--- src/rtl/io_port_bridge_if.sv ---
// io_port_bridge_if
//   Signal bundle between the processor/stream side and io_port_bridge.
//   slave  : the bridge (consumes OUT/IN strobes and rx stream, drives tx stream, status)
//   master : the environment (processor write-back/IN logic plus the stream devices)
//   Groups: OUT path (out_wr, out_data, out_full), tx stream (tx_valid, tx_data, tx_ready),
//           rx stream (rx_valid, rx_data, rx_ready), IN path (in_rd, in_data, in_empty),
//           error flags (err_clr, ovf_err, udf_err).
interface io_port_bridge_if #(
  parameter int DATA_W = 16
);
  logic              out_wr;
  logic [DATA_W-1:0] out_data;
  logic              out_full;
  logic              tx_valid;
  logic [DATA_W-1:0] tx_data;
  logic              tx_ready;
  logic              rx_valid;
  logic [DATA_W-1:0] rx_data;
  logic              rx_ready;
  logic              in_rd;
  logic [DATA_W-1:0] in_data;
  logic              in_empty;
  logic              err_clr;
  logic              ovf_err;
  logic              udf_err;

  modport slave (
    input  out_wr, out_data, tx_ready, rx_valid, rx_data, in_rd, err_clr,
    output out_full, tx_valid, tx_data, rx_ready, in_data, in_empty, ovf_err, udf_err
  );

  modport master (
    output out_wr, out_data, tx_ready, rx_valid, rx_data, in_rd, err_clr,
    input  out_full, tx_valid, tx_data, rx_ready, in_data, in_empty, ovf_err, udf_err
  );
endinterface

--- src/rtl/io_port_bridge.sv ---
// io_port_bridge
//   Bridges the processor 16-bit IN/OUT ports to valid/ready streaming devices.
//   OUT words queue in an output FIFO draining over tx; rx words queue in an input
//   FIFO read by IN instructions. Sticky ovf_err/udf_err flag dropped OUT words and
//   IN reads issued while empty.
//   Ports: clk, reset (async, active low), bus (io_port_bridge_if.slave).
//   Every output is derived from registers only; no input-to-output comb path.

// io_port_fifo
//   Circular FIFO with first-word-fall-through head. push/pop arrive already
//   qualified by the caller, so overflow/underflow policy lives in the top.
//   Ports: clk, reset, push, pop, wData in; head (0 when empty), empty, full out.
module io_port_fifo #(
  parameter int W     = 16,
  parameter int DEPTH = 4
) (
  input  logic         clk,
  input  logic         reset,
  input  logic         push,
  input  logic         pop,
  input  logic [W-1:0] wData,
  output logic [W-1:0] head,
  output logic         empty,
  output logic         full
);
  localparam int           AW       = $clog2(DEPTH);
  localparam logic [AW:0]  FULL_CNT = (AW+1)'(DEPTH);

  logic [W-1:0]  mem [DEPTH];
  logic [AW-1:0] rPtr, wPtr;
  logic [AW:0]   count;

  always_ff @(posedge clk or negedge reset) begin
    if (!reset) begin
      rPtr  <= '0;
      wPtr  <= '0;
      count <= '0;
    end else begin
      if (push) wPtr <= wPtr + 1'b1;
      if (pop)  rPtr <= rPtr + 1'b1;
      case ({push, pop})
        2'b10:   count <= count + 1'b1;
        2'b01:   count <= count - 1'b1;
        default: count <= count;
      endcase
    end
  end

  // Storage carries no reset; the empty mask on head hides stale contents.
  always_ff @(posedge clk) begin
    if (push) mem[wPtr] <= wData;
  end

  assign empty = (count == '0);
  assign full  = (count == FULL_CNT);
  assign head  = empty ? '0 : mem[rPtr];
endmodule

module io_port_bridge #(
  parameter int DATA_W    = 16,
  parameter int OUT_DEPTH = 4,
  parameter int IN_DEPTH  = 4
) (
  input logic              clk,
  input logic              reset,
  io_port_bridge_if.slave  bus
);
  logic              outPush, outPop, outEmpty, outFull;
  logic              inPush, inPop, inEmpty, inFull;
  logic [DATA_W-1:0] outHead, inHead;
  logic              ovfSet, udfSet;
  logic              ovfErr, udfErr;

  // Output side: a pop frees a slot in the same cycle, so a full FIFO still
  // accepts out_wr when tx drains; only an unabsorbed write is an overflow.
  assign outPop  = !outEmpty && bus.tx_ready;
  assign outPush = bus.out_wr && (!outFull || outPop);
  assign ovfSet  = bus.out_wr && outFull && !outPop;

  // Input side: rx_ready depends on state only, so a coincident IN read never
  // opens a slot for the arriving word; an empty FIFO never bypasses rx_data.
  assign inPush = bus.rx_valid && !inFull;
  assign inPop  = bus.in_rd && !inEmpty;
  assign udfSet = bus.in_rd && inEmpty;

  io_port_fifo #(.W(DATA_W), .DEPTH(OUT_DEPTH)) uOutFifo (
    .clk   (clk),
    .reset (reset),
    .push  (outPush),
    .pop   (outPop),
    .wData (bus.out_data),
    .head  (outHead),
    .empty (outEmpty),
    .full  (outFull)
  );

  io_port_fifo #(.W(DATA_W), .DEPTH(IN_DEPTH)) uInFifo (
    .clk   (clk),
    .reset (reset),
    .push  (inPush),
    .pop   (inPop),
    .wData (bus.rx_data),
    .head  (inHead),
    .empty (inEmpty),
    .full  (inFull)
  );

  // Sticky flags: a set event wins over a coincident clear.
  always_ff @(posedge clk or negedge reset) begin
    if (!reset) begin
      ovfErr <= 1'b0;
      udfErr <= 1'b0;
    end else begin
      if (ovfSet)           ovfErr <= 1'b1;
      else if (bus.err_clr) ovfErr <= 1'b0;
      if (udfSet)           udfErr <= 1'b1;
      else if (bus.err_clr) udfErr <= 1'b0;
    end
  end

  assign bus.out_full = outFull;
  assign bus.tx_valid = !outEmpty;
  assign bus.tx_data  = outHead;
  assign bus.rx_ready = !inFull;
  assign bus.in_empty = inEmpty;
  assign bus.in_data  = inHead;
  assign bus.ovf_err  = ovfErr;
  assign bus.udf_err  = udfErr;
endmodule

--- src/flat_wrapper.sv ---
// flat-port wrapper written by rule: the top's interface ports become plain ports
module io_port_bridge_flat 
#(
  parameter int DATA_W    = 16,
  parameter int OUT_DEPTH = 4,
  parameter int IN_DEPTH  = 4
)
  (clk, reset, bus_out_wr, bus_out_data, bus_tx_ready, bus_rx_valid, bus_rx_data, bus_in_rd, bus_err_clr, bus_out_full, bus_tx_valid, bus_tx_data, bus_rx_ready, bus_in_data, bus_in_empty, bus_ovf_err, bus_udf_err);
  io_port_bridge_if #(.DATA_W(DATA_W)) bus_i ();
  input logic clk;
  input logic reset;
  input wire logic [$bits(bus_i.out_wr)-1:0] bus_out_wr;
  input wire logic [$bits(bus_i.out_data)-1:0] bus_out_data;
  input wire logic [$bits(bus_i.tx_ready)-1:0] bus_tx_ready;
  input wire logic [$bits(bus_i.rx_valid)-1:0] bus_rx_valid;
  input wire logic [$bits(bus_i.rx_data)-1:0] bus_rx_data;
  input wire logic [$bits(bus_i.in_rd)-1:0] bus_in_rd;
  input wire logic [$bits(bus_i.err_clr)-1:0] bus_err_clr;
  output wire logic [$bits(bus_i.out_full)-1:0] bus_out_full;
  output wire logic [$bits(bus_i.tx_valid)-1:0] bus_tx_valid;
  output wire logic [$bits(bus_i.tx_data)-1:0] bus_tx_data;
  output wire logic [$bits(bus_i.rx_ready)-1:0] bus_rx_ready;
  output wire logic [$bits(bus_i.in_data)-1:0] bus_in_data;
  output wire logic [$bits(bus_i.in_empty)-1:0] bus_in_empty;
  output wire logic [$bits(bus_i.ovf_err)-1:0] bus_ovf_err;
  output wire logic [$bits(bus_i.udf_err)-1:0] bus_udf_err;
  assign bus_i.out_wr = bus_out_wr;
  assign bus_i.out_data = bus_out_data;
  assign bus_i.tx_ready = bus_tx_ready;
  assign bus_i.rx_valid = bus_rx_valid;
  assign bus_i.rx_data = bus_rx_data;
  assign bus_i.in_rd = bus_in_rd;
  assign bus_i.err_clr = bus_err_clr;
  assign bus_out_full = bus_i.out_full;
  assign bus_tx_valid = bus_i.tx_valid;
  assign bus_tx_data = bus_i.tx_data;
  assign bus_rx_ready = bus_i.rx_ready;
  assign bus_in_data = bus_i.in_data;
  assign bus_in_empty = bus_i.in_empty;
  assign bus_ovf_err = bus_i.ovf_err;
  assign bus_udf_err = bus_i.udf_err;
  io_port_bridge #(.DATA_W(DATA_W), .OUT_DEPTH(OUT_DEPTH), .IN_DEPTH(IN_DEPTH)) u_core (.clk(clk), .reset(reset), .bus(bus_i));
endmodule
--- config.mk ---
export PLATFORM = asap7
export DESIGN_NAME = io_port_bridge_flat
export DESIGN_NICKNAME = d
export VERILOG_FILES = /design/src/rtl/io_port_bridge_if.sv /design/src/rtl/io_port_bridge.sv /design/src/flat_wrapper.sv
export SDC_FILE = /design/constraint.sdc
export NUM_CORES = 1
export LEC_CHECK = 0
export ABC_AREA = 1
export BUFFER_PORTS_ARGS = -buffer_cell BUFx2_ASAP7_75t_R
export CAP_MARGIN = 0
export CORE_ASPECT_RATIO = 1.1
export CORE_MARGIN = 1
export CORE_UTILIZATION = 59
export CORNER = BC
export CTS_CLUSTER_DIAMETER = 20
export CTS_CLUSTER_SIZE = 14
export DETAILED_ROUTE_END_ITERATION = 7
export HOLD_SLACK_MARGIN = 8.0
export PLACE_DENSITY = 0.78
export SLEW_MARGIN = 25
export SYNTH_ARGS = -nofsm -noshare
export SYNTH_HDL_FRONTEND = slang
export SYNTH_SLANG_ARGS = --single-unit
--- constraint.sdc ---
# times in ps, capacitances in fF
create_clock -name clk -period 270 [get_ports clk]
set_clock_uncertainty 20 [all_clocks]
set_input_delay 40.5 -clock clk [delete_from_list [all_inputs] [get_ports clk]]
set_output_delay 40.5 -clock clk [all_outputs]
set_load 1 [all_outputs]
Yosys cells after proc, flatten, opt, wreduce, memory -nomap -nowiden. Memory sizes are Yosys's and may differ from the RTL's. Index checks and enable logic that the tools add are counted.

Memories: 2. Logic and storage cells: 54. Flip-flop bits (word level): 16. Input port bits: 39. Bits in writable memories: 128. Output and inout bits: 38.

Add/subtract/negate cells: 8. Reductions and logical operators: 19. Mux-type cells: 11. Equality and inequality tests: 6.

Memory list: u_core.uInFifo.mem (depth 4, width 16, read ports 1, clocked after memory_dff 0, write ports 1, line io_port_bridge.sv:29) `logic [W-1:0] mem [DEPTH];`; u_core.uOutFifo.mem (depth 4, width 16, read ports 1, clocked after memory_dff 0, write ports 1, line io_port_bridge.sv:29).

Operator list (number): $mux W16 (2); $pmux W3 S2 (2); $add A2 B1 Y2 const B (4); $reduce_bool A2 Y1 (4); $logic_and A1 B1 Y1 (7); $mux W1 (7); $add A3 B1 Y3 const B (2); $eq A3 B3 Y1 const B (2); $logic_not A3 Y1 (2); $sub A3 B1 Y3 const B (2); $logic_not A1 Y1 (5); $eq A2 B1 Y1 const B (2); $eq A2 B2 Y1 const B (2); $logic_or A1 B1 Y1 (1).

Longest topological paths before layout. Gate-level depths: netlist of the first run.

Depth in word-level cells: 7. Mapped depth: 8.

Modules after synthesis. Synthesis of the first run repeated with hierarchy kept, for this count alone.

Cell total of the unflattened synthesis: 933. Area total of the unflattened synthesis: 111.756 um2.

By module, submodules not included: io_port_fifo (cells an instance 456, sequential area each 21.316 um2, instances 2, area each 54.762 um2); io_port_bridge (cells an instance 21, sequential area each 0.758 um2, instances 1, area each 2.231 um2).

Worst setup path after synthesis of the first run. Ideal clock, no wire load.

Kind: reg-to-reg. From: register u_core.uOutFifo.count[0]. To: memory u_core.uOutFifo.mem[3][10]. Data required time: 235.0 ps. Period minus slack after synthesis: 226.1 ps. Arrival: 191.0 ps. Library setup time: 15.0 ps. Slack: 43.9 ps. Stages on the path, launching flop included: 8. Path through: DFFASRHQNx1 -> NAND2x2 -> NOR2x2 -> AOI21x1 -> NAND2x2 -> BUFx6f -> NAND2x1 -> OA21x2.

RTL lines: from (decl) (line io_port_bridge.sv:31) `logic [AW:0] count;`; from (signal assigned) (line io_port_bridge.sv:42) `2'b10: count <= count + 1'b1;`; from (signal assigned) (line io_port_bridge.sv:43) `2'b01: count <= count - 1'b1;`; from (signal assigned) (line io_port_bridge.sv:44) `default: count <= count;`; $eq A3 B3 Y1 (line io_port_bridge.sv:55) `assign full = (count == FULL_CNT);`; net bus_out_full (line flat_wrapper.sv:19) `output wire logic [$bits(bus_i.out_full)-1:0] bus_out_full;`; $logic_not A1 Y1 (line io_port_bridge.sv:77) `assign outPush = bus.out_wr && (!outFull || outPop);`; $logic_or A1 B1 Y1 (line io_port_bridge.sv:77); $logic_and A1 B1 Y1 (line io_port_bridge.sv:77); $mux W1 (line io_port_bridge.sv:51) `if (push) mem[wPtr] <= wData;`; $mux W1 (implied by the code) (line io_port_bridge.sv:51); to (decl) (line io_port_bridge.sv:29).

The timed path passes the listed nets, and every way through them passes these cells.

Final worst setup path of the first run.
From: register u_core.uInFifo.count[0]. To: output port bus_in_data[7].

Longest elaborated chain between the ends: 2.

Ends and longest elaborated chain: from (decl) (line io_port_bridge.sv:31); from (signal assigned) (line io_port_bridge.sv:42); from (signal assigned) (line io_port_bridge.sv:43); from (signal assigned) (line io_port_bridge.sv:44); $logic_not A3 Y1 (line io_port_bridge.sv:54) `assign empty = (count == '0);`; $mux W16 (line io_port_bridge.sv:56) `assign head = empty ? '0 : mem[rPtr];`; to (decl) (line flat_wrapper.sv:23) `output wire logic [$bits(bus_i.in_data)-1:0] bus_in_data;`.

Every way passes these cells.

==> flow_summary.html, run 1 <==
<table>
<tr><th>Metric</th><th>Value</th></tr>
<tr><th colspan="2">Floorplanning</th></tr>
<tr><td>Starting density of the core</td><td>59.84%</td></tr>
<tr><td>Area of the die</td><td>approximately 220 sq um</td></tr>
<tr><td>Cell Rows</td><td>49</td></tr>
<tr><td>Height of the chip</td><td>15.36 um</td></tr>
<tr><td>Die boundary width</td><td>14.15 um</td></tr>
<tr><td>I/O pin total</td><td>77</td></tr>
<tr><td>Std-Cell Core Area</td><td>between 150 and 200 sq um</td></tr>
<tr><th colspan="2">Yosys</th></tr>
<tr><td>Seq/Total Area, Yosys</td><td>between 40% and 50%</td></tr>
<tr><td>Instance count of the mapped netlist</td><td>roughly 700</td></tr>
<tr><td>Synthesized cell area</td><td>around 96 sq um</td></tr>
<tr><td>Synth Register Bits</td><td>144</td></tr>
<tr><td>Count of synthesis-stage warnings from yosys</td><td>1</td></tr>
<tr><td>Avg Synthesized Cell Area</td><td>around 0.14 sq um</td></tr>
<tr><td>Number of distinct standard cells referenced by the synthesized netlist</td><td>23</td></tr>
<tr><th colspan="2">Timing</th></tr>
<tr><td>Worst slew margin</td><td>72.82%</td></tr>
<tr><td>Pin slew with the least headroom to its limit</td><td>~87 ps</td></tr>
<tr><td>Fin crit share</td><td>100.7%</td></tr>
<tr><td>Count of final setup violators</td><td>7</td></tr>
<tr><td>Achievable clock frequency</td><td>3680 MHz</td></tr>
<tr><td>Total count of hold-check failures in the final report</td><td>0</td></tr>
<tr><td>Unrepaired setup endpoints after global routing</td><td>true</td></tr>
<tr><td>Fin. max-slew vios</td><td>0</td></tr>
<tr><td>Minimum clock period</td><td>approximately 270 ps</td></tr>
<tr><td>Final worst slack</td><td>-1.755 ps</td></tr>
<tr><th colspan="2">Place</th></tr>
<tr><td>DP HPWL</td><td>1145 um</td></tr>
<tr><td>Final GP Congestion</td><td>0.5659</td></tr>
<tr><td>Number of buffers added on ports</td><td>76</td></tr>
<tr><th colspan="2">CTS</th></tr>
<tr><td>CTS tree</td><td>built</td></tr>
<tr><td>Clock Pin Slew Worst Setup and Hold Paths</td><td>roughly 11 ps</td></tr>
<tr><td>Clock insertion delay at the later pin of the skew report</td><td>62 ps</td></tr>
<tr><td>Total clock buffers created by CTS</td><td>17</td></tr>
<tr><td>Root cell of the clock tree</td><td>BUFx4</td></tr>
<tr><td>CTS H-Tree Depth</td><td>4</td></tr>
<tr><td>Maximum buffer depth of the clock tree</td><td>2</td></tr>
<tr><td>Clock sink count</td><td>144</td></tr>
<tr><th colspan="2">Final layout</th></tr>
<tr><td>Layout cell share with drive strength beyond 1</td><td>40.32%</td></tr>
<tr><td>Synth-to-Final Area Change</td><td>27.07%</td></tr>
<tr><td>Most common cell after layout, fill and taps aside</td><td>BUFx2</td></tr>
<tr><td>Post-layout net count</td><td>976</td></tr>
<tr><td>Fill count</td><td>746</td></tr>
<tr><td>Final core utilization</td><td>76.04%</td></tr>
<tr><td>Footprint of the flip-flops and latches</td><td>43.39 sq um</td></tr>
<tr><td>Number of antenna repair diodes</td><td>0</td></tr>
<tr><td>Multi-input gate area in the final layout</td><td>47.52 sq um</td></tr>
<tr><td>Commonest cells after routing, fill and taps aside</td><td>BUFx2, NAND2x1, AO21x1</td></tr>
<tr><th colspan="2">Global route</th></tr>
<tr><td>Remaining Overflow, GRT</td><td>0</td></tr>
<tr><td>First-pass GRT wire length</td><td>just over 3000 um</td></tr>
<tr><td>M3 Track Usage GR</td><td>25.14%</td></tr>
<tr><td>Largest net degree at the start of global routing</td><td>34</td></tr>
<tr><td>Busiest layer in global routing</td><td>M3</td></tr>
<tr><td>GR M4 Demand/Resource</td><td>approximately 2.9%</td></tr>
<tr><td>M2 Usage GRT</td><td>21.75%</td></tr>
<tr><td>Via count of the first global-routing pass</td><td>7,021</td></tr>
<tr><td>GRT Overall Usage</td><td>11.07%</td></tr>
<tr><th colspan="2">Routing</th></tr>
<tr><td>Total Routed Length</td><td>around 1900 um</td></tr>
<tr><td>Number of iterations in the first detailed-routing pass</td><td>4</td></tr>
<tr><td>Vias</td><td>7,112</td></tr>
<tr><td>Vias per std cell</td><td>roughly 6.8</td></tr>
<tr><td>Number of DRC violations after detailed routing</td><td>0</td></tr>
<tr><td>Remaining antenna violation count after routing</td><td>0</td></tr>
<tr><td>DRC violation total after the first TritonRoute iteration</td><td>87</td></tr>
<tr><td>Average wire per cell in the routed design</td><td>1.816 um</td></tr>
<tr><th colspan="2">Worst setup path</th></tr>
<tr><td>Worst path arrival time</td><td>roughly 210 ps</td></tr>
<tr><td>Class of the most critical setup path</td><td>reg -&gt; out</td></tr>
<tr><td>Required time at the worst-slack endpoint</td><td>210 ps</td></tr>
<tr><td>Slowest stage cell, crit path</td><td>DFFASRHQNx1</td></tr>
<tr><td>CP Launch Type</td><td>flop</td></tr>
<tr><td>Slowest stage delay, CP</td><td>45 ps</td></tr>
<tr><td>Crit path cell chain</td><td>NAND2x1 &gt; NOR2x1 &gt; BUFx4f &gt; AOI21x1 &gt; BUFx2</td></tr>
<tr><td>Crit. End Element</td><td>output port</td></tr>
<tr><td>Largest fanout on the critical path</td><td>17</td></tr>
<tr><th colspan="2">Outcome</th></tr>
<tr><td>Run status</td><td>complete, but fails checks</td></tr>
<tr><td>Violations in the final reports</td><td>negative setup slack</td></tr>
<tr><th colspan="2">Min path</th></tr>
<tr><td>Worst min-delay path class</td><td>in -&gt; async</td></tr>
<tr><th colspan="2">Power and ir drop</th></tr>
<tr><td>Cell-internal power</td><td>3.453 mW</td></tr>
<tr><td>Clk network pwr share</td><td>17.1%</td></tr>
<tr><td>Pwr per Cell Area</td><td>43,160 nW/um^2</td></tr>
<tr><td>Combinational cell fraction of total power</td><td>47.8%</td></tr>
<tr><td>Maximum ir drop on the vdd rail</td><td>0.01148 V</td></tr>
<tr><td>Leakage power</td><td>roughly 72 nW</td></tr>
<tr><td>Part of the power in registers</td><td>35.1%</td></tr>
<tr><td>Net switching power</td><td>about 1.8 mW</td></tr>
<tr><td>Final Power</td><td>5.252 mW</td></tr>
<tr><td>Net switching fraction of the power</td><td>34.24%</td></tr>
<tr><th colspan="2">Run</th></tr>
<tr><td>Maximum Capacitance Violations</td><td>0</td></tr>
</table>
## state kept, by name, indices dropped and copies added, names as in the netlist
signal                 flops
u_core.uInFifo.mem        64
u_core.uOutFifo.mem       64
u_core.uInFifo.count       3
u_core.uOutFifo.count      3
u_core.uInFifo.rPtr        2
u_core.uInFifo.wPtr        2
u_core.uOutFifo.rPtr       2
u_core.uOutFifo.wPtr       2
u_core.bus.ovf_err         1
u_core.bus.udf_err         1
## worst max-delay path: cells and delay by family (launching register included)
| kind | cells | cell delay (ps) |
|---|---|---|
| flip-flops | 1 | 45 |
| AO/OA/AOI/OAI | 1 | 17 |
| buffers and inverters | 2 | 39 |
| AND/OR/NAND/NOR | 2 | 34 |
## Yosys cell counts
master | n | area (sq um)
DFFHQNx1 | 128 | 37.32
AO21x1 | 130 | 11.37
AOI21x1 | 38 | 4.432
NAND2x1 | 142 | 12.42
XNOR2x2 | 1 | 0.1604
AND2x2 | 5 | 0.4374
NAND2x2 | 5 | 0.7290
TIEHIx1 | 1 | 0.04374
BUFx6f | 5 | 0.7290
DFFASRHQNx1 | 16 | 6.065
BUFx4f | 3 | 0.3499
OR2x2 | 2 | 0.1750
BUFx3 | 4 | 0.3499
AND3x1 | 5 | 0.4374
OAI21x1 | 65 | 7.582
OA21x2 | 66 | 6.736
XOR2x2 | 9 | 1.443
AO32x1 | 2 | 0.2333
BUFx2 | 35 | 2.552
OR4x1 | 1 | 0.1021
NOR2x2 | 2 | 0.2916
NOR2x1 | 11 | 0.9623
INVx1 | 19 | 0.8311
## worst paths after layout
| path | from | endpoint | slack (ps) | depth (start not counted) |
|---|---|---|---|---|
| max | u_core.uInFifo.count[0] | bus_in_data[7] | -2 | 5 |
| min | reset | u_core.bus.ovf_err | 11 | 5 |
| max reg2reg | u_core.uOutFifo.count[1] | u_core.uOutFifo.mem[3][6] | 13 | 9 |
| min reg2reg | u_core.uInFifo.mem[3][12] | u_core.uInFifo.mem[3][12] | 15 | 1 |
| max in group asynchronous | reset | u_core.uInFifo.wPtr[1] | 203 | 5 |
| min in group clk | bus_out_data[11] | u_core.uOutFifo.mem[1][11] | 13 | 5 |
## power by group through the flow
| stage | Clock (mW) | Combinational, mW | Sequential (mW) |
|---|---|---|---|
| final | 0.897 | 2.51 | 1.84 |
| after detailed placement | 0 | 2.26 | 1.87 |
| after global placement | 0 | 2.23 | 1.86 |
| after global routing | 0.926 | 2.62 | 1.87 |
| after CTS | 0.900 | 2.42 | 1.84 |
| after floorplan | 0 | 1.87 | 1.84 |
## stage by stage
stage	hold slack, ps	setup TNS [ps]	instance area, sq um	setup WS (ps)	cells
2_1_floorplan	3.597	0	96.42	43.92	710
3_3_place_gp	14.06	0	103.1	38.70	856
3_5_place_dp	14.41	0	103.1	35.63	856
4_1_cts	8.343	0	120.6	0.5918	1041
5_1_grt	8.657	-74.55	121.7	-5.287	1048
6_report	10.50	-5.547	121.7	-1.755	1048
## per-layer routing
layer  up-vias  wire (um)
M6           0          0
M2        3890        631
M3         347       1051
M1        2809          -
M7           -          0
M4          66        155
M5           0         65
## kinds of logic (layout without fill, tap and decap cells)
logic type      Yosys count  count (layout)  synth area share (%)
compound gates          301             301                 31.70
xor+xnor                 10              10                 1.675
buf+inv                  66             306                 5.024
flops                   144             144                 45.31
other cells               1              16               0.04568
simple gates            173             173                 16.25
## cell type report
class / instances / area share [%]
multi-input cells: 484 / 39.05
flip-flops and latches: 144 / 35.66
repair buffers: 254 / 16.70
clock buffers: 27 / 4.493
well taps: 98 / 2.348
inverters: 19 / 0.8028
tie cells: 16 / 0.5751
clock inverters: 5 / 0.3235
repair inverters: 1 / 0.04793
## timing repair
| action | 4_1_cts | 5_1_grt |
|---|---|---|
| resized for setup | 16 | 22 |
| hold endpoints to repair | 155 | 1 |
| hold buffers | 147 | 1 |
| pin swaps | 0 | 15 |
| setup buffers | 6 | 4 |
| endpoints found under the setup margin | 33 | 32 |
| cloned | 0 | 2 |
Note: power is estimated with default switching activity, not from simulation.
==> run 2, diff against run 1 <==
- MAX_ROUTING_LAYER: not set -> M5
==> run 2 against run 1 <==
The flow still finishes with violations (negative setup slack). Combinational power grew 2%. Highest routed layer unchanged. Via count is 1.8% lower. Clock power decreased by 11%. Die area unchanged. First-iteration DRC count increased by 20%. Sequential power about the same.
==> flow_summary.html, run 2 (synthesis gave the netlist of run 1 again) <==
<table>
<tr><th>Metric</th><th>Value</th></tr>
<tr><th colspan="2">Power and ir drop</th></tr>
<tr><td>Maximum ir drop on the vdd rail</td><td>0.01152 V</td></tr>
<tr><td>Leakage power</td><td>71.99 nW</td></tr>
<tr><td>Pwr per Cell Area</td><td>42,840 nW/um^2</td></tr>
<tr><td>Final Power</td><td>5.208 mW</td></tr>
<tr><th colspan="2">Routing</th></tr>
<tr><td>Number of iterations in the first detailed-routing pass</td><td>4</td></tr>
<tr><td>Total Routed Length</td><td>1937 um</td></tr>
<tr><td>Number of DRC violations after detailed routing</td><td>0</td></tr>
<tr><td>Vias per std cell</td><td>6.660</td></tr>
<tr><td>Remaining antenna violation count after routing</td><td>0</td></tr>
<tr><td>Average wire per cell in the routed design</td><td>1.847 um</td></tr>
<tr><td>DRC violation total after the first TritonRoute iteration</td><td>104</td></tr>
<tr><td>Vias</td><td>6,986</td></tr>
<tr><th colspan="2">Final layout</th></tr>
<tr><td>Most common cell after layout, fill and taps aside</td><td>BUFx2</td></tr>
<tr><td>Fill count</td><td>between 700 and 800</td></tr>
<tr><td>Synth-to-Final Area Change</td><td>26.95%</td></tr>
<tr><td>Registers with the highest flip-flop counts</td><td>u_core.uInFifo.mem: 64 flops, u_core.uOutFifo.mem: 64 flops</td></tr>
<tr><td>Commonest cells after routing, fill and taps aside</td><td>BUFx2, NAND2x1, AO21x1</td></tr>
<tr><td>Layout cell share with drive strength beyond 1</td><td>40.27%</td></tr>
<tr><td>Number of antenna repair diodes</td><td>0</td></tr>
<tr><td>Cell Count, Final, Fillers Out</td><td>1,049</td></tr>
<tr><td>Post-layout net count</td><td>977</td></tr>
<tr><th colspan="2">Floorplanning</th></tr>
<tr><td>Std-Cell Core Area</td><td>160.0 sq um</td></tr>
<tr><td>Area of the die</td><td>217.3 sq um</td></tr>
<tr><td>Height of the chip</td><td>15.36 um</td></tr>
<tr><td>Starting density of the core</td><td>59.84%</td></tr>
<tr><td>Die boundary width</td><td>14.15 um</td></tr>
<tr><td>Cell Rows</td><td>49</td></tr>
<tr><td>I/O pin total</td><td>77</td></tr>
<tr><th colspan="2">Worst setup path</th></tr>
<tr><td>Endpoint of the worst register-to-register path</td><td>u_core.uOutFifo.mem[1][11]</td></tr>
<tr><td>CP Launch Type</td><td>flop</td></tr>
<tr><td>Worst path arrival time</td><td>213 ps</td></tr>
<tr><td>Crit. End Element</td><td>output port</td></tr>
<tr><td>Register-to-register setup slack</td><td>around 4.3 ps</td></tr>
<tr><td>Largest fanout on the critical path</td><td>33</td></tr>
<tr><td>Buffers plus inverters on the worst setup path</td><td>2</td></tr>
<tr><td>FF-to-FF Start</td><td>u_core.uOutFifo.count[1]</td></tr>
<tr><td>Slowest stage delay, CP</td><td>50 ps</td></tr>
<tr><td>Timing startpoint of the critical path</td><td>u_core.uInFifo.rPtr[1]</td></tr>
<tr><td>Class of the most critical setup path</td><td>reg -&gt; out</td></tr>
<tr><td>Crit-path most repeated cell</td><td>AO21x1</td></tr>
<tr><td>Slowest stage cell, crit path</td><td>DFFASRHQNx1</td></tr>
<tr><td>Required time at the worst-slack endpoint</td><td>210 ps</td></tr>
<tr><td>Reg2reg path depth</td><td>9</td></tr>
<tr><td>Crit path cell chain</td><td>BUFx10 &gt; AO21x1 &gt; AO21x1 &gt; AOI21x1 &gt; BUFx3</td></tr>
<tr><td>Crit-path leading delay family</td><td>flip-flops</td></tr>
<tr><th colspan="2">Place</th></tr>
<tr><td>Placed cells</td><td>854</td></tr>
<tr><td>Number of buffers added on ports</td><td>76</td></tr>
<tr><td>Final GP Congestion</td><td>0.6123</td></tr>
<tr><td>Worst Setup Slack post-DPL</td><td>between 30 and 40 ps</td></tr>
<tr><td>DP HPWL</td><td>roughly 1100 um</td></tr>
<tr><th colspan="2">Timing</th></tr>
<tr><td>Fin crit share</td><td>101.3%</td></tr>
<tr><td>Count of final setup violators</td><td>5</td></tr>
<tr><td>Worst slew margin</td><td>74.55%</td></tr>
<tr><td>Final worst slack</td><td>-3.561 ps</td></tr>
<tr><td>Minimum clock period</td><td>about 270 ps</td></tr>
<tr><td>Unrepaired setup endpoints after global routing</td><td>true</td></tr>
<tr><td>Achievable clock frequency</td><td>around 3700 MHz</td></tr>
<tr><td>Total count of hold-check failures in the final report</td><td>0</td></tr>
<tr><td>Fin. max-slew vios</td><td>0</td></tr>
<tr><td>Pin slew with the least headroom to its limit</td><td>81.45 ps</td></tr>
<tr><td>Final Hold Slack</td><td>roughly 11 ps</td></tr>
<tr><th colspan="2">Min path</th></tr>
<tr><td>Worst min-delay path startpoint</td><td>bus_in_rd</td></tr>
<tr><td>Cell depth of the worst min-delay path</td><td>4</td></tr>
<tr><td>Hold Path End</td><td>u_core.uInFifo.rPtr[0]</td></tr>
<tr><td>Worst min-delay path class</td><td>in -&gt; reg</td></tr>
<tr><th colspan="2">CTS</th></tr>
<tr><td>Total clock buffers created by CTS</td><td>17</td></tr>
<tr><td>Clock sink count</td><td>144</td></tr>
<tr><td>Root cell of the clock tree</td><td>BUFx4</td></tr>
<tr><td>Maximum buffer depth of the clock tree</td><td>2</td></tr>
<tr><td>Clock Pin Slew Worst Setup and Hold Paths</td><td>11 ps</td></tr>
<tr><td>CTS H-Tree Depth</td><td>4</td></tr>
<tr><td>Clock insertion delay at the later pin of the skew report</td><td>62 ps</td></tr>
<tr><td>CTS tree</td><td>built</td></tr>
<tr><th colspan="2">Outcome</th></tr>
<tr><td>Run status</td><td>complete, but fails checks</td></tr>
<tr><td>Violations in the final reports</td><td>negative setup slack</td></tr>
<tr><th colspan="2">Global route</th></tr>
<tr><td>First-pass GRT wire length</td><td>3073 um</td></tr>
<tr><td>Largest net degree at the start of global routing</td><td>34</td></tr>
<tr><td>Remaining Overflow, GRT</td><td>0</td></tr>
<tr><td>GRT Overall Usage</td><td>14.23%</td></tr>
<tr><td>Via count of the first global-routing pass</td><td>6,990</td></tr>
<tr><th colspan="2">Run</th></tr>
<tr><td>Maximum Capacitance Violations</td><td>0</td></tr>
</table>
[run 2: cell count changes in the layout (fill, tap and decap cells not counted), sizes merged]
cell  before  now
BUF      281  286
INV       25   21
[run 2: worst min-delay path: cells and delay by family]
family                    cells  cell delay, ps
AOI/OAI and AO/OA             1              18
xor gates and xnor gates      1              21
buffers and inverters         2              25
[run 2: cell type report]
class | count | area (sq um) | area share, %
tie | 16 | 0.6998 | 0.5757
tap | 98 | 2.858 | 2.351
inverter | 19 | 0.9185 | 0.7556
sequential | 144 | 43.39 | 35.69
multi-input combinational | 484 | 47.52 | 39.09
clock buffer | 30 | 5.030 | 4.138
timing repair buffer | 256 | 21.01 | 17.28
clock inverter | 2 | 0.1458 | 0.1199
[run 2: power breakdown]
group          switching (mW)  total [mW]  internal, mW
Combinational            1.19        2.57          1.38
Clock                   0.308       0.799         0.492
Sequential              0.303        1.84          1.54
[run 2: routing by layer]
metal	wire, um	vias up	share of wire [%]	track usage (%)
M2	652	3762	34	21.04
M1	-	2811	-	-
M7	0	-	0	-
M6	0	0	0	-
M5	59	0	3.0	3.153
M4	160	58	8.3	3.005
M3	1065	355	55	25.45
[run 2: metrics by stage]
step / setup TNS [ps] / util (%) / area, sq um
CTS: 0 / 74.79 / 119.7
floorplan: 0 / - / 96.42
global route: -91.17 / 75.97 / 121.6
finish: -10.16 / 75.97 / 121.6
global placement: 0 / 64.30 / 102.9
detailed placement: 0 / 64.30 / 102.9
[run 2: worst max path at each step]
stage,to,cells after the start
final,bus_in_data[5],5
after global routing,bus_in_data[5],5
after CTS,bus_in_data[7],5
after detailed placement,u_core.uOutFifo.mem[2][6],7
after global placement,u_core.uOutFifo.mem[2][8],7
after floorplan,u_core.uOutFifo.mem[3][10],7
[run 2: repair_timing]
action	4_1_cts	5_1_grt
setup buffers	6	5
endpoints found under the setup margin	33	32
gates cloned	0	5
hold buffers	147	0
hold endpoints to repair	155	0
pin swaps	0	19
resized for setup	14	36
==> run 3, diff against run 2 <==
- CORE_MARGIN: 1 -> not set
- CORE_UTILIZATION: 59 -> 53
- PLACE_DENSITY: 0.78 -> 0.85
- clock period: 270 -> 240 ps (I/O delays scaled with it)
==> run 3 against run 2 <==
The flow still finishes with violations (negative setup slack). Wire length grew 9.1%. Register-to-register slack is essentially flat. Utilization shrank 3.2 points. Count of clock-buffer cells in the layout shrank 4. Sequential power grew 13%. Critical path type unchanged. Critical endpoint is now bus_tx_data[5].
==> flow_summary.html, run 3 (synthesis gave the netlist of run 1 again) <==
<table>
<tr><th>Metric</th><th>Value</th></tr>
<tr><th colspan="2">Outcome</th></tr>
<tr><td>Run status</td><td>complete, but fails checks</td></tr>
<tr><td>Violations in the final reports</td><td>negative setup slack</td></tr>
<tr><th colspan="2">Worst setup path</th></tr>
<tr><td>Largest fanout on the critical path</td><td>16</td></tr>
<tr><td>Crit-path leading delay family</td><td>flip-flops</td></tr>
<tr><td>Reg2reg path depth</td><td>9</td></tr>
<tr><td>Required time at the worst-slack endpoint</td><td>around 180 ps</td></tr>
<tr><td>Buffers plus inverters on the worst setup path</td><td>2</td></tr>
<tr><td>Class of the most critical setup path</td><td>reg -&gt; out</td></tr>
<tr><td>Count of cell instances traversed by the critical path</td><td>5</td></tr>
<tr><td>Crit. End Element</td><td>output port</td></tr>
<tr><td>CP Launch Type</td><td>flop</td></tr>
<tr><td>Slowest stage cell, crit path</td><td>DFFASRHQNx1</td></tr>
<tr><td>Worst path arrival time</td><td>208 ps</td></tr>
<tr><td>Slowest stage delay, CP</td><td>49 ps</td></tr>
<tr><td>Crit path cell chain</td><td>NAND2x2 &gt; NOR2x2 &gt; BUFx6f &gt; AOI21x1 &gt; BUFx3</td></tr>
<tr><th colspan="2">Floorplanning</th></tr>
<tr><td>Starting density of the core</td><td>54.57%</td></tr>
<tr><td>Cell Rows</td><td>51</td></tr>
<tr><td>Die boundary width</td><td>around 15 um</td></tr>
<tr><td>Std-Cell Core Area</td><td>about 180 sq um</td></tr>
<tr><td>Area of the die</td><td>238.5 sq um</td></tr>
<tr><td>I/O pin total</td><td>77</td></tr>
<tr><td>Height of the chip</td><td>16.10 um</td></tr>
<tr><th colspan="2">Timing</th></tr>
<tr><td>Fin crit share</td><td>109.8%</td></tr>
<tr><td>Total count of hold-check failures in the final report</td><td>0</td></tr>
<tr><td>Count of final setup violators</td><td>32</td></tr>
<tr><td>Worst slew margin</td><td>80.18%</td></tr>
<tr><td>Unrepaired setup endpoints after global routing</td><td>true</td></tr>
<tr><td>Achievable clock frequency</td><td>3794 MHz</td></tr>
<tr><td>Fin. max-slew vios</td><td>0</td></tr>
<tr><td>Pin slew with the least headroom to its limit</td><td>between 60 and 70 ps</td></tr>
<tr><td>Minimum clock period</td><td>~260 ps</td></tr>
<tr><td>Final worst slack</td><td>-23.54 ps</td></tr>
<tr><th colspan="2">Global route</th></tr>
<tr><td>Largest net degree at the start of global routing</td><td>34</td></tr>
<tr><td>GRT Overall Usage</td><td>14.18%</td></tr>
<tr><td>Remaining Overflow, GRT</td><td>0</td></tr>
<tr><td>Via count of the first global-routing pass</td><td>7,107</td></tr>
<tr><td>First-pass GRT wire length</td><td>3360 um</td></tr>
<tr><th colspan="2">CTS</th></tr>
<tr><td>Clock sink count</td><td>144</td></tr>
<tr><td>Total clock buffers created by CTS</td><td>17</td></tr>
<tr><td>Clock Pin Slew Worst Setup and Hold Paths</td><td>12 ps</td></tr>
<tr><td>Maximum buffer depth of the clock tree</td><td>2</td></tr>
<tr><td>CTS H-Tree Depth</td><td>4</td></tr>
<tr><td>Root cell of the clock tree</td><td>BUFx4</td></tr>
<tr><td>CTS tree</td><td>built</td></tr>
<tr><td>Clock insertion delay at the later pin of the skew report</td><td>62 ps</td></tr>
<tr><th colspan="2">Power and ir drop</th></tr>
<tr><td>Final Power</td><td>around 6.3 mW</td></tr>
<tr><td>Maximum ir drop on the vdd rail</td><td>0.01352 V</td></tr>
<tr><td>Leakage power</td><td>78.71 nW</td></tr>
<tr><td>Pwr per Cell Area</td><td>49,020 nW/um^2</td></tr>
<tr><th colspan="2">Final layout</th></tr>
<tr><td>Number of antenna repair diodes</td><td>0</td></tr>
<tr><td>Fill count</td><td>roughly 680</td></tr>
<tr><td>Commonest cells after routing, fill and taps aside</td><td>BUFx2, NAND2x1, AO21x1</td></tr>
<tr><td>Layout cell share with drive strength beyond 1</td><td>between 40 and 50%</td></tr>
<tr><td>Most common cell after layout, fill and taps aside</td><td>BUFx2</td></tr>
<tr><td>Synth-to-Final Area Change</td><td>33.37%</td></tr>
<tr><td>Post-layout net count</td><td>about 1,000</td></tr>
<tr><td>Cell Count, Final, Fillers Out</td><td>1,093</td></tr>
<tr><td>Registers with the highest flip-flop counts</td><td>u_core.uInFifo.mem: 64 flops, u_core.uOutFifo.mem: 64 flops</td></tr>
<tr><th colspan="2">Place</th></tr>
<tr><td>DP HPWL</td><td>1212 um</td></tr>
<tr><td>Number of buffers added on ports</td><td>76</td></tr>
<tr><td>Placed cells</td><td>868</td></tr>
<tr><td>Final GP Congestion</td><td>a little under 0.6</td></tr>
<tr><td>Worst Setup Slack post-DPL</td><td>14.86 ps</td></tr>
<tr><th colspan="2">Min path</th></tr>
<tr><td>Cell depth of the worst min-delay path</td><td>6</td></tr>
<tr><td>Worst min-delay path class</td><td>in -&gt; reg</td></tr>
<tr><th colspan="2">Routing</th></tr>
<tr><td>Number of DRC violations after detailed routing</td><td>0</td></tr>
<tr><td>Number of iterations in the first detailed-routing pass</td><td>4</td></tr>
<tr><td>Average wire per cell in the routed design</td><td>slightly below 2 um</td></tr>
<tr><td>Vias per std cell</td><td>6.710</td></tr>
<tr><td>Remaining antenna violation count after routing</td><td>0</td></tr>
<tr><td>Total Routed Length</td><td>2113 um</td></tr>
<tr><td>Vias</td><td>approximately 7,300</td></tr>
<tr><td>DRC violation total after the first TritonRoute iteration</td><td>99</td></tr>
<tr><th colspan="2">Run</th></tr>
<tr><td>Maximum Capacitance Violations</td><td>0</td></tr>
</table>
-- run 3: through the flow --
stage	utilization (%)	TNS [ps]	cell area [sq um]	hold WS (ps)
after floorplan	-	0	96.42	-0.9035
after global placement	59.44	0	104.3	14.05
after detailed placement	59.44	0	104.3	14.45
after CTS	71.57	-575.6	125.6	8.340
after global routing	72.78	-840.2	127.7	8.454
final	72.78	-593.9	127.7	10.59
-- run 3: layout make-up --
class	instances	area, sq um	share of cell area (%)
flip-flops and latches	144	43.39	33.97
inverters	19	0.9331	0.7306
repair buffers	296	25.27	19.78
well taps	102	2.974	2.329
tie cells	16	0.6998	0.5479
clock buffers	26	6.124	4.795
clock inverters	6	0.7436	0.5822
multi-input cells	484	47.59	37.26
-- run 3: repair_timing --
item                                   4_1_cts  5_1_grt
hold buffers                               155        1
setup endpoints to repair                   33       42
setup buffers                               12       16
pin swaps                                   23       22
gates resized for setup                     63       11
endpoints found under the hold margin      159        1
gates cloned                                 6        3
-- run 3: worst paths after layout --
path	startpoint	to	slack, ps
setup / recovery	u_core.uOutFifo.count[0]	bus_tx_data[5]	-24
hold / removal	bus_rx_data[9]	u_core.uInFifo.mem[2][9]	11
setup reg to reg	u_core.uInFifo.count[0]	u_core.uInFifo.mem[1][12]	4
hold reg to reg	u_core.uInFifo.mem[3][3]	u_core.uInFifo.mem[3][3]	14
max in group asynchronous	reset	u_core.uOutFifo.rPtr[1]	165
min in group asynchronous	reset	u_core.uOutFifo.count[2]	17
-- run 3: power by group --
part | internal [mW] | switching (mW) | total [mW]
Sequential | 1.73 | 0.344 | 2.08
Combinational | 1.67 | 1.38 | 3.05
Clock | 0.746 | 0.387 | 1.13
Total | 4.15 | 2.12 | 6.26
-- run 3: worst register-to-register path, stage delays in order, from the launching register on --
cell and delay, ps:
DFFASRHQNx1 44, NAND2x1 17, BUFx3 17, OA21x2 23, NAND2x1 18, NOR2x1 13, BUFx6f 27, NAND2x1 23
BUFx2 17, OAI21x1 5
-- run 3: layer usage --
layer / track usage [%] / routed length (um)
M6: - / 0
M7: - / 0
M2: 21.89 / 695
M3: 24.86 / 1164
M4: 2.818 / 198
M5: 2.804 / 55
